--- src/rtl/display_pkg.sv ---
// Shared types and constants for the multi-digit 7-segment scan controller.
package display_pkg;

  typedef enum logic {SHOW, GUARD} scan_state_t;

  typedef logic [3:0] bcd_t;

  localparam logic [6:0] SEG_BLANK = 7'b0000000;

  function automatic logic bcd_valid(input bcd_t digit);
    return (digit <= 4'd9);
  endfunction

endpackage

--- src/rtl/seven_segment_display.sv ---
// BCD/hex to 7-segment decoder; segments {a,b,c,d,e,f,g}, active-high.
module seven_segment_display
  import display_pkg::*;
(
  input  bcd_t       i_digit,
  output logic [6:0] o_seg
);

  always_comb begin
    o_seg = SEG_BLANK;
    case (i_digit)
      4'h0: o_seg = 7'b1111110;
      4'h1: o_seg = 7'b0110000;
      4'h2: o_seg = 7'b1101101;
      4'h3: o_seg = 7'b1111001;
      4'h4: o_seg = 7'b0110011;
      4'h5: o_seg = 7'b1011011;
      4'h6: o_seg = 7'b1011111;
      4'h7: o_seg = 7'b1110000;
      4'h8: o_seg = 7'b1111111;
      4'h9: o_seg = 7'b1111011;
      4'hA: o_seg = 7'b1110111;
      4'hB: o_seg = 7'b0011111;
      4'hC: o_seg = 7'b1001110;
      4'hD: o_seg = 7'b0111101;
      4'hE: o_seg = 7'b1001111;
      4'hF: o_seg = 7'b1000111;
      default: o_seg = SEG_BLANK;
    endcase
  end

endmodule

--- src/rtl/display_scan_ctrl.sv ---
// Time-multiplexed scan controller for a common-anode multi-digit display with
// guard intervals and a double-buffered BCD value. Optional: LEADING_ZERO_BLANK_EN.
module display_scan_ctrl
  import display_pkg::*;
#(
  parameter int NUM_DIGITS  = 4,
  parameter int REFRESH_DIV = 50000,
  parameter int GUARD_CYC   = 500
) (
  input  logic                    clk,
  input  logic                    reset,
  input  logic                    load,
  input  logic [4*NUM_DIGITS-1:0] value_in,
  output logic [NUM_DIGITS-1:0]   an_n,
  output logic [6:0]              seg,
  output logic                    frame_done,
  output logic                    pending
);

  localparam int MAX_PH = (REFRESH_DIV > GUARD_CYC) ? REFRESH_DIV : GUARD_CYC;
  localparam int CNT_W  = (MAX_PH > 1) ? $clog2(MAX_PH) : 1;
  localparam int IDX_W  = (NUM_DIGITS > 1) ? $clog2(NUM_DIGITS) : 1;
  localparam logic [CNT_W-1:0] SHOW_LAST  = CNT_W'(REFRESH_DIV - 1);
  localparam logic [CNT_W-1:0] GUARD_LAST = CNT_W'(GUARD_CYC - 1);
  localparam logic [IDX_W-1:0] LAST_DIGIT = IDX_W'(NUM_DIGITS - 1);

  scan_state_t             r_state;
  scan_state_t             w_state_nxt;
  logic [CNT_W-1:0]        r_cnt;
  logic [CNT_W-1:0]        w_cnt_nxt;
  logic [IDX_W-1:0]        r_idx;
  logic [IDX_W-1:0]        w_idx_nxt;
  logic                    w_wrap;

  logic [4*NUM_DIGITS-1:0] r_shadow;
  logic [4*NUM_DIGITS-1:0] r_active;
  logic                    r_pending;
  logic [4*NUM_DIGITS-1:0] w_shadow_nxt;
  logic [4*NUM_DIGITS-1:0] w_active_nxt;
  logic                    w_pending_nxt;

  logic [NUM_DIGITS-1:0]   r_an_n;
  logic [6:0]              r_seg;
  logic                    r_frame_done;
  logic [NUM_DIGITS-1:0]   w_an_nxt;
  logic [6:0]              w_seg_nxt;

  bcd_t                    w_digit;
  logic [6:0]              w_dec_seg;
  logic                    w_lz_blank;

  always_ff @(posedge clk or posedge reset) begin
    if (reset) begin
      r_state <= SHOW;
      r_cnt   <= '0;
      r_idx   <= '0;
    end else begin
      r_state <= w_state_nxt;
      r_cnt   <= w_cnt_nxt;
      r_idx   <= w_idx_nxt;
    end
  end

  always_comb begin
    w_state_nxt = r_state;
    w_cnt_nxt   = r_cnt + CNT_W'(1);
    w_idx_nxt   = r_idx;
    w_wrap      = 1'b0;
    if (r_state == SHOW) begin
      if (r_cnt == SHOW_LAST) begin
        w_state_nxt = GUARD;
        w_cnt_nxt   = '0;
      end
    end else begin
      if (r_cnt == GUARD_LAST) begin
        w_state_nxt = SHOW;
        w_cnt_nxt   = '0;
        if (r_idx == LAST_DIGIT) begin
          w_idx_nxt = '0;
          w_wrap    = 1'b1;
        end else begin
          w_idx_nxt = r_idx + IDX_W'(1);
        end
      end
    end
  end

  // Buffer swap happens in the cycle frame_done is visible, so a load in that
  // same cycle goes straight to the active register and shows in the next SHOW.
  always_comb begin
    w_shadow_nxt  = r_shadow;
    w_active_nxt  = r_active;
    w_pending_nxt = r_pending;
    if (r_frame_done) begin
      if (load) begin
        w_active_nxt = value_in;
        w_shadow_nxt = value_in;
      end else if (r_pending) begin
        w_active_nxt = r_shadow;
      end
      w_pending_nxt = 1'b0;
    end else if (load) begin
      w_shadow_nxt  = value_in;
      w_pending_nxt = 1'b1;
    end
  end

  always_ff @(posedge clk or posedge reset) begin
    if (reset) begin
      r_shadow  <= '0;
      r_active  <= '0;
      r_pending <= 1'b0;
    end else begin
      r_shadow  <= w_shadow_nxt;
      r_active  <= w_active_nxt;
      r_pending <= w_pending_nxt;
    end
  end

  assign w_digit = w_active_nxt[{r_idx, 2'b00} +: 4];

  seven_segment_display u_dec (
    .i_digit (w_digit),
    .o_seg   (w_dec_seg)
  );

`ifdef LEADING_ZERO_BLANK_EN
  // Nibble k and everything above it zero means a leading zero.
  assign w_lz_blank = (r_idx != '0) && ((w_active_nxt >> {r_idx, 2'b00}) == '0);
`else
  assign w_lz_blank = 1'b0;
`endif

  always_comb begin
    w_an_nxt  = '1;
    w_seg_nxt = SEG_BLANK;
    if (r_state == SHOW) begin
      w_an_nxt = ~(NUM_DIGITS'(1) << r_idx);
      if (bcd_valid(w_digit) && !w_lz_blank) begin
        w_seg_nxt = w_dec_seg;
      end
    end
  end

  always_ff @(posedge clk or posedge reset) begin
    if (reset) begin
      r_an_n       <= '1;
      r_seg        <= SEG_BLANK;
      r_frame_done <= 1'b0;
    end else begin
      r_an_n       <= w_an_nxt;
      r_seg        <= w_seg_nxt;
      r_frame_done <= w_wrap;
    end
  end

  assign an_n       = r_an_n;
  assign seg        = r_seg;
  assign frame_done = r_frame_done;
  assign pending    = r_pending;

endmodule
--- config.mk ---
export PLATFORM = asap7
export DESIGN_NAME = display_scan_ctrl
export DESIGN_NICKNAME = d
export VERILOG_FILES = /design/src/rtl/display_pkg.sv /design/src/rtl/seven_segment_display.sv /design/src/rtl/display_scan_ctrl.sv
export SDC_FILE = /design/constraint.sdc
export NUM_CORES = 1
export LEC_CHECK = 0
export ABC_AREA = 1
export BUFFER_PORTS_ARGS = -buffer_cell BUFx2_ASAP7_75t_R
export CORE_MARGIN = 1
export CORE_UTILIZATION = 65
export CORNER = BC
export CTS_CLUSTER_DIAMETER = 40
export DETAILED_ROUTE_END_ITERATION = 8
export MAX_ROUTING_LAYER = M5
export PLACE_DENSITY = 0.87
export SLEW_MARGIN = 10
export SYNTH_ARGS = -nofsm -noshare
export SYNTH_HDL_FRONTEND = slang
export SYNTH_SLANG_ARGS = --single-unit
export TNS_END_PERCENT = 50
--- constraint.sdc ---
# times in ps, capacitances in fF
create_clock -name clk -period 650 [get_ports clk]
set_clock_uncertainty 20 [all_clocks]
set_input_delay 65 -clock clk [delete_from_list [all_inputs] [get_ports clk]]
set_output_delay 65 -clock clk [all_outputs]
set_load 1 [all_outputs]
==> results.py, run 1 <==
metrics = {
    "layout": {
        "multiInputGateArea_um2": 25.84,
        "n_fill_cell": 455,
        "final_cell_mix": "NOR2x1 (77), DFFASRHQNx1 (64), TIEHIx1 (64)",
        "layout_commonest_cell": "NOR2x1",
        "final_area_um2": 61.47,
        "syn_to_final_growth_pct": 13.55,
        "seq_area_um2": 24.26,
        "drive_above_1_share_pct": 18.40,
        "fin_util_pct": 76.05,
        "n_antenna_cell": 0,
        "finalNonFillerCells": 555,
        "nNetsFinal": 503,
    },
    "sta": {
        "max_freq_ghz": 2.677,
        "slew_headroom_pct": 30.24,
        "hold_ws_ps": 7.190,
        "fin_crit_ps": 373.6,
        "rsz0062_at_grt": "false",
        "finalSetupViolations": 0,
        "layout_setup_ws_ps": 276.4,
        "fin_tns_setup_ps": 0,
        "hold_viol_final": 0,
        "worst_pin_slew_ps": 223.2,
        "maxSlewViolCount": 0,
        "min_period_over_period_pct": 57.48,
    },
    "drt": {
        "drt_iter0_drc": 9,
        "drt-m2-wl_um": 309,
        "ant_nets": 0,
        "vias_per_cell": 5.919,
        "dr_wl_m4_um": 71,
        "wl_per_cell_um": 1.523,
        "drtPass1Iterations": 3,
        "wirelength_um": 845,
        "num_vias": 3285,
        "dr_wl_m3_um": 442,
        "drc": 0,
    },
    "global_routing": {
        "grt-ovfl-total": 0,
        "grt_pass1_vias": 3180,
        "grtUsageTotal_pct": 11.80,
        "grt_pass1_wl_um": 1433,
        "grt_max_degree": 65,
    },
    "critical_path": {
        "end_kind": "flip-flop",
        "path_buf_inv": 1,
        "crit_family": "compound AO/OA/AOI/OAI gates",
        "critPathArrivalTime_ps": 388,
        "worst_setup_path_start_kind": "primary input",
        "required_ps": 664,
        "crit_path_max_incr_delay_ps": 119,
        "crit_chain": "BUFx2, OAI21x1, NAND2x1, AOI21x1, NOR2x1, NAND2x1, OAI21x1, AND2x2, NOR2x2",
        "critPathKind": "primary input to flip-flop",
        "slowest_stage": "OAI21x1",
        "critPathMaxFanout": 40,
    },
    "placement": {
        "post-place-cells": 539,
        "port_buffers": 31,
        "gp_congestion": 0.6103,
        "place_hpwl_um": 652.1,
        "placed_area_um2": 59.94,
        "dp_slack_ps": 234.2,
    },
    "synthesis": {
        "syn_avg_cell_area_um2": 0.1392,
        "ys_warn_count": 1,
        "async_flop_share_pct": 100.0,
        "yosys_most_used_dff": "DFFASRHQNx1",
        "synth_cell_types": 30,
        "synth-seq-area-share_pct": 44.82,
        "ys_ff_latch": 64,
        "syn_area_um2": 54.14,
        "postSynthCellCount": 389,
    },
    "clock_tree": {
        "cts.repair.resized": 0,
        "clk_latency_ps": 48,
        "htreeDepth": 3,
        "clock_path_buffers": 2,
        "cts_inserted_buffers": 9,
        "cts_root_buffer": "BUFx2",
        "cts_tree": "built",
        "holdBufCountCts": 0,
        "post-cts-setup-buffer-count": 0,
        "clkSinkCount": 64,
        "cts.clk_slew.worst_paths_ps": 28,
    },
    "pwr": {
        "power.leakage_nw": 29.74,
        "cellPowerDensity_nw_per_um2": 3776,
        "max-vdd-ir-drop_v": 0.001134,
        "power_mw": 0.2321,
    },
    "die": {
        "chipWidth_um": 11.13,
        "die_area_um2": 123.8,
        "chipHeight_um": 11.13,
        "ios": 32,
        "core_um2": 80.83,
        "initial_core_util_pct": 66.97,
        "num_rows": 33,
    },
    "min_path": {
        "min_path_type": "primary input to flip-flop",
    },
    "flow_run": {
        "max_cap_viol_count": 0,
    },
    "run_status": {
        "outcome": "finished clean",
    },
}
[layout make-up]
cell class                 instances  share of cell area (%)
multi-input combinational        254                   42.03
inverter                          59                   4.412
timing repair buffer              32                   3.914
tie                               64                   4.554
sequential                        64                   39.47
clock inverter                     7                   1.423
tap                               66                   3.131
clock buffer                       9                   1.067
[flip-flops by register name, summed over array words and instances, names as in the netlist, 2 cells and up]
register  count
r_idx         2
an_n          4
r_cnt        16
r_shadow     16
seg           7
r_active     16
[cell families after synthesis]
| kind of cell | share of synthesized area (%) |
|---|---|
| xor+xnor | 2.963 |
| flops | 44.82 |
| compound gates | 14.95 |
| simple gates | 29.81 |
| other cells | 0.08080 |
| buf+inv | 7.379 |
[power by group]
group,switching (mW),internal (mW),leakage [nW]
Combinational,0.0203,0.00858,21.5
Clock,0.0638,0.0270,0.909
Sequential,0.00220,0.110,7.29
[per-layer routing]
layer	global-route usage, %	vias to the layer above	share of wire (%)
M3	18.81	151	52
M2	20.33	1781	37
M1	-	1331	-
M7	-	-	0
M4	2.057	22	8.4
M6	-	0	0
M5	3.019	0	2.5
[synthesized netlist by cell type, drive strengths merged, types with 5 or more instances]
cell type / n / area share (%)
AOI21: 20 / 4.3
NAND2: 52 / 8.6
OAI21: 37 / 8.0
INV: 59 / 5.0
BUF: 11 / 2.4
DFFASRHQN: 64 / 45
AND4: 5 / 0.94
NOR2: 78 / 13
AO21: 7 / 1.1
AND2: 21 / 3.4
XOR2: 9 / 2.7
[final timing paths]
check | start | end | slack [ps] | cells after the start
max in group asynchronous | reset | an_n[3]$_DFF_PP1_ | 479 | 2
min | value_in[4] | r_shadow[4]$_DFFE_PP0P_ | 7 | 2
max | load | seg[6]$_DFF_PP0_ | 276 | 9
max reg2reg | frame_done$_DFF_PP0_ | seg[5]$_DFF_PP0_ | 324 | 9
min reg2reg | r_cnt[0]$_DFF_PP0_ | r_cnt[0]$_DFF_PP0_ | 16 | 0
min in group asynchronous | reset | r_cnt[0]$_DFF_PP0_ | 36 | 2
No activity file was read; power rests on OpenSTA's default activity.
==> run 2, diff against run 1 <==
Settings changed: CORE_UTILIZATION 65 to 55, PLACE_DENSITY 0.87 to 0.79.
Clock period 650 ps to 323 ps, I/O delays scaled along.
==> run 2 against run 1 <==
Sequential share of layout area fell by 1.9 points. Via count rose by 8.3%. Wire length rose by 7.9%. Setup slack got worse by 220 ps. Critical endpoint unchanged. Highest routed layer unchanged.
==> results.py, run 2 (same netlist as run 1, synthesis figures left out) <==
metrics = {
    "layout": {
        "reg_top3": "r_active (16), r_cnt (16), r_shadow (16)",
        "finalNonFillerCells": 601,
        "n_fill_cell": 540,
        "nNetsFinal": 543,
        "final_area_um2": 64.57,
        "final_cell_mix": "NOR2x1 (77), BUFx2 (77), DFFASRHQNx1 (64), TIEHIx1 (64), INVx1 (55)",
        "n_antenna_cell": 0,
        "multiInputGateArea_um2": 25.84,
        "syn_to_final_growth_pct": 19.28,
        "drive_above_1_share_pct": 24.57,
        "seq_area_um2": 24.26,
    },
    "sta": {
        "finalSetupViolations": 0,
        "min_period_over_period_pct": 83.90,
        "rsz0062_at_grt": "false",
        "fin_tns_setup_ps": 0,
        "max_freq_ghz": 3.690,
        "worst_pin_slew_ps": 144.6,
        "maxSlewViolCount": 0,
        "slew_headroom_pct": 54.83,
        "fin_crit_ps": 271.0,
        "hold_viol_final": 0,
    },
    "global_routing": {
        "grt_pass1_vias": 3399,
        "grtUsageTotal_pct": 11.11,
        "grt_pass1_wl_um": 1539,
        "grt-ovfl-total": 0,
        "grt_max_degree": 42,
    },
    "clock_tree": {
        "cts_root_buffer": "BUFx2",
        "post-cts-setup-buffer-count": 0,
        "cts_inserted_buffers": 9,
        "cts.clk_slew.worst_paths_ps": 25,
        "cts_tree": "built",
        "clock_path_buffers": 2,
        "clk_latency_ps": 45,
        "htreeDepth": 3,
        "clkSinkCount": 64,
    },
    "die": {
        "core_um2": 96.05,
        "die_area_um2": 142.1,
        "chipWidth_um": 11.92,
        "num_rows": 36,
        "chipHeight_um": 11.92,
        "ios": 32,
        "initial_core_util_pct": 56.36,
    },
    "placement": {
        "gp_congestion": 0.5906,
        "place_hpwl_um": 684.1,
        "post-place-cells": 550,
        "port_buffers": 31,
        "placed_area_um2": 60.55,
    },
    "min_path": {
        "min_path_type": "primary input to flip-flop",
        "holdCritStartpoint": "value_in[12]",
    },
    "drt": {
        "drc": 0,
        "wl_per_cell_um": 1.517,
        "ant_nets": 0,
        "drt_iter0_drc": 54,
        "drtPass1Iterations": 3,
        "wirelength_um": 912,
        "num_vias": 3558,
        "vias_per_cell": 5.920,
    },
    "flow_run": {
        "max_cap_viol_count": 0,
    },
    "critical_path": {
        "worst_setup_path_start_kind": "flip-flop",
        "r2r_start": "r_idx[0]$_DFFE_PP0P_",
        "crit_chain": "INVx1, NOR2x1, INVx1, AOI21x1, NOR2x1, NAND2x1, OAI21x1, AND2x2, NOR2x2",
        "critPathArrivalTime_ps": 284,
        "critPathKind": "flip-flop to flip-flop",
        "critPathMaxFanout": 5,
        "cp-startpoint": "r_idx[0]$_DFFE_PP0P_",
        "required_ps": 336,
        "path_buf_inv": 2,
        "slowest_stage": "DFFASRHQNx1",
        "end_kind": "flip-flop",
        "crit_path_max_incr_delay_ps": 56,
        "crit_family": "simple AND/OR/NAND/NOR gates",
    },
    "pwr": {
        "power.leakage_nw": 31.90,
        "max-vdd-ir-drop_v": 0.002465,
        "power_mw": 0.4907,
        "cellPowerDensity_nw_per_um2": 7599,
    },
    "run_status": {
        "outcome": "finished clean",
    },
}
-- run 2: cell count changes in the layout (fill, tap and decap cells not counted), sizes merged --
| cell | change |
|---|---|
| BUF | +45 |
| CKINVDC | -1 |
| INV | -4 |
-- run 2: through the flow --
step	hold slack (ps)	utilization [%]	worst slack, ps
floorplan	14.03	-	76.42
global placement	16.79	63.04	39.48
detailed placement	18.00	63.04	36.33
CTS	0.1155	67.15	51.68
global route	0.1819	67.23	41.12
finish	0.9676	67.23	52.00
-- run 2: worst paths after layout --
kind	endpoint	depth (start not counted)	slack, ps
hold reg to reg	r_cnt[0]$_DFF_PP0_	0	17
max in group asynchronous	r_active[4]$_DFF_PP0_	4	202
hold / removal	r_shadow[12]$_DFFE_PP0P_	4	1
setup / recovery	seg[6]$_DFF_PP0_	9	52
setup reg to reg	seg[6]$_DFF_PP0_	9	52
min in group asynchronous	r_cnt[0]$_DFF_PP0_	3	5
-- run 2: worst reg2reg max path, stage by stage, from the launching register on --
cell and delay [ps]:
DFFASRHQNx1 56, INVx1 21, NOR2x1 28, INVx1 29, AOI21x1 17, NOR2x1 12, NAND2x1 27, OAI21x1 19
AND2x2 23, NOR2x2 7
-- run 2: timing repair --
action                                 4_1_cts  5_1_grt
hold buffers                                34        1
gates resized for setup                      0        0
endpoints found under the hold margin       63        1
-- run 2: per-layer routing --
layer  part of all wire (%)  GRT usage (%)  wire (µm)  up-vias
M1                        -              -          -     1411
M2                       38          19.55        345     1966
M3                       51          17.71        462      154
M4                      8.3          1.822         76       27
M5                      3.0          2.516         27        0
M6                        0              -          0        0
M7                        0              -          0        -
-- run 2: area by class of cell --
type / instances / area share, %
clock buffer: 14 / 2.055
clock inverter: 2 / 0.2258
inverter: 59 / 4.200
multi-input combinational: 254 / 40.01
sequential: 64 / 37.57
tap: 72 / 3.251
tie: 64 / 4.335
timing repair buffer: 72 / 8.354
-- run 2: power breakdown --
part	internal [mW]	leakage, nW	switching, mW
logic	0.0252	23.6	0.0439
registers	0.221	7.29	0.00439
clock network	0.0894	1.03	0.106
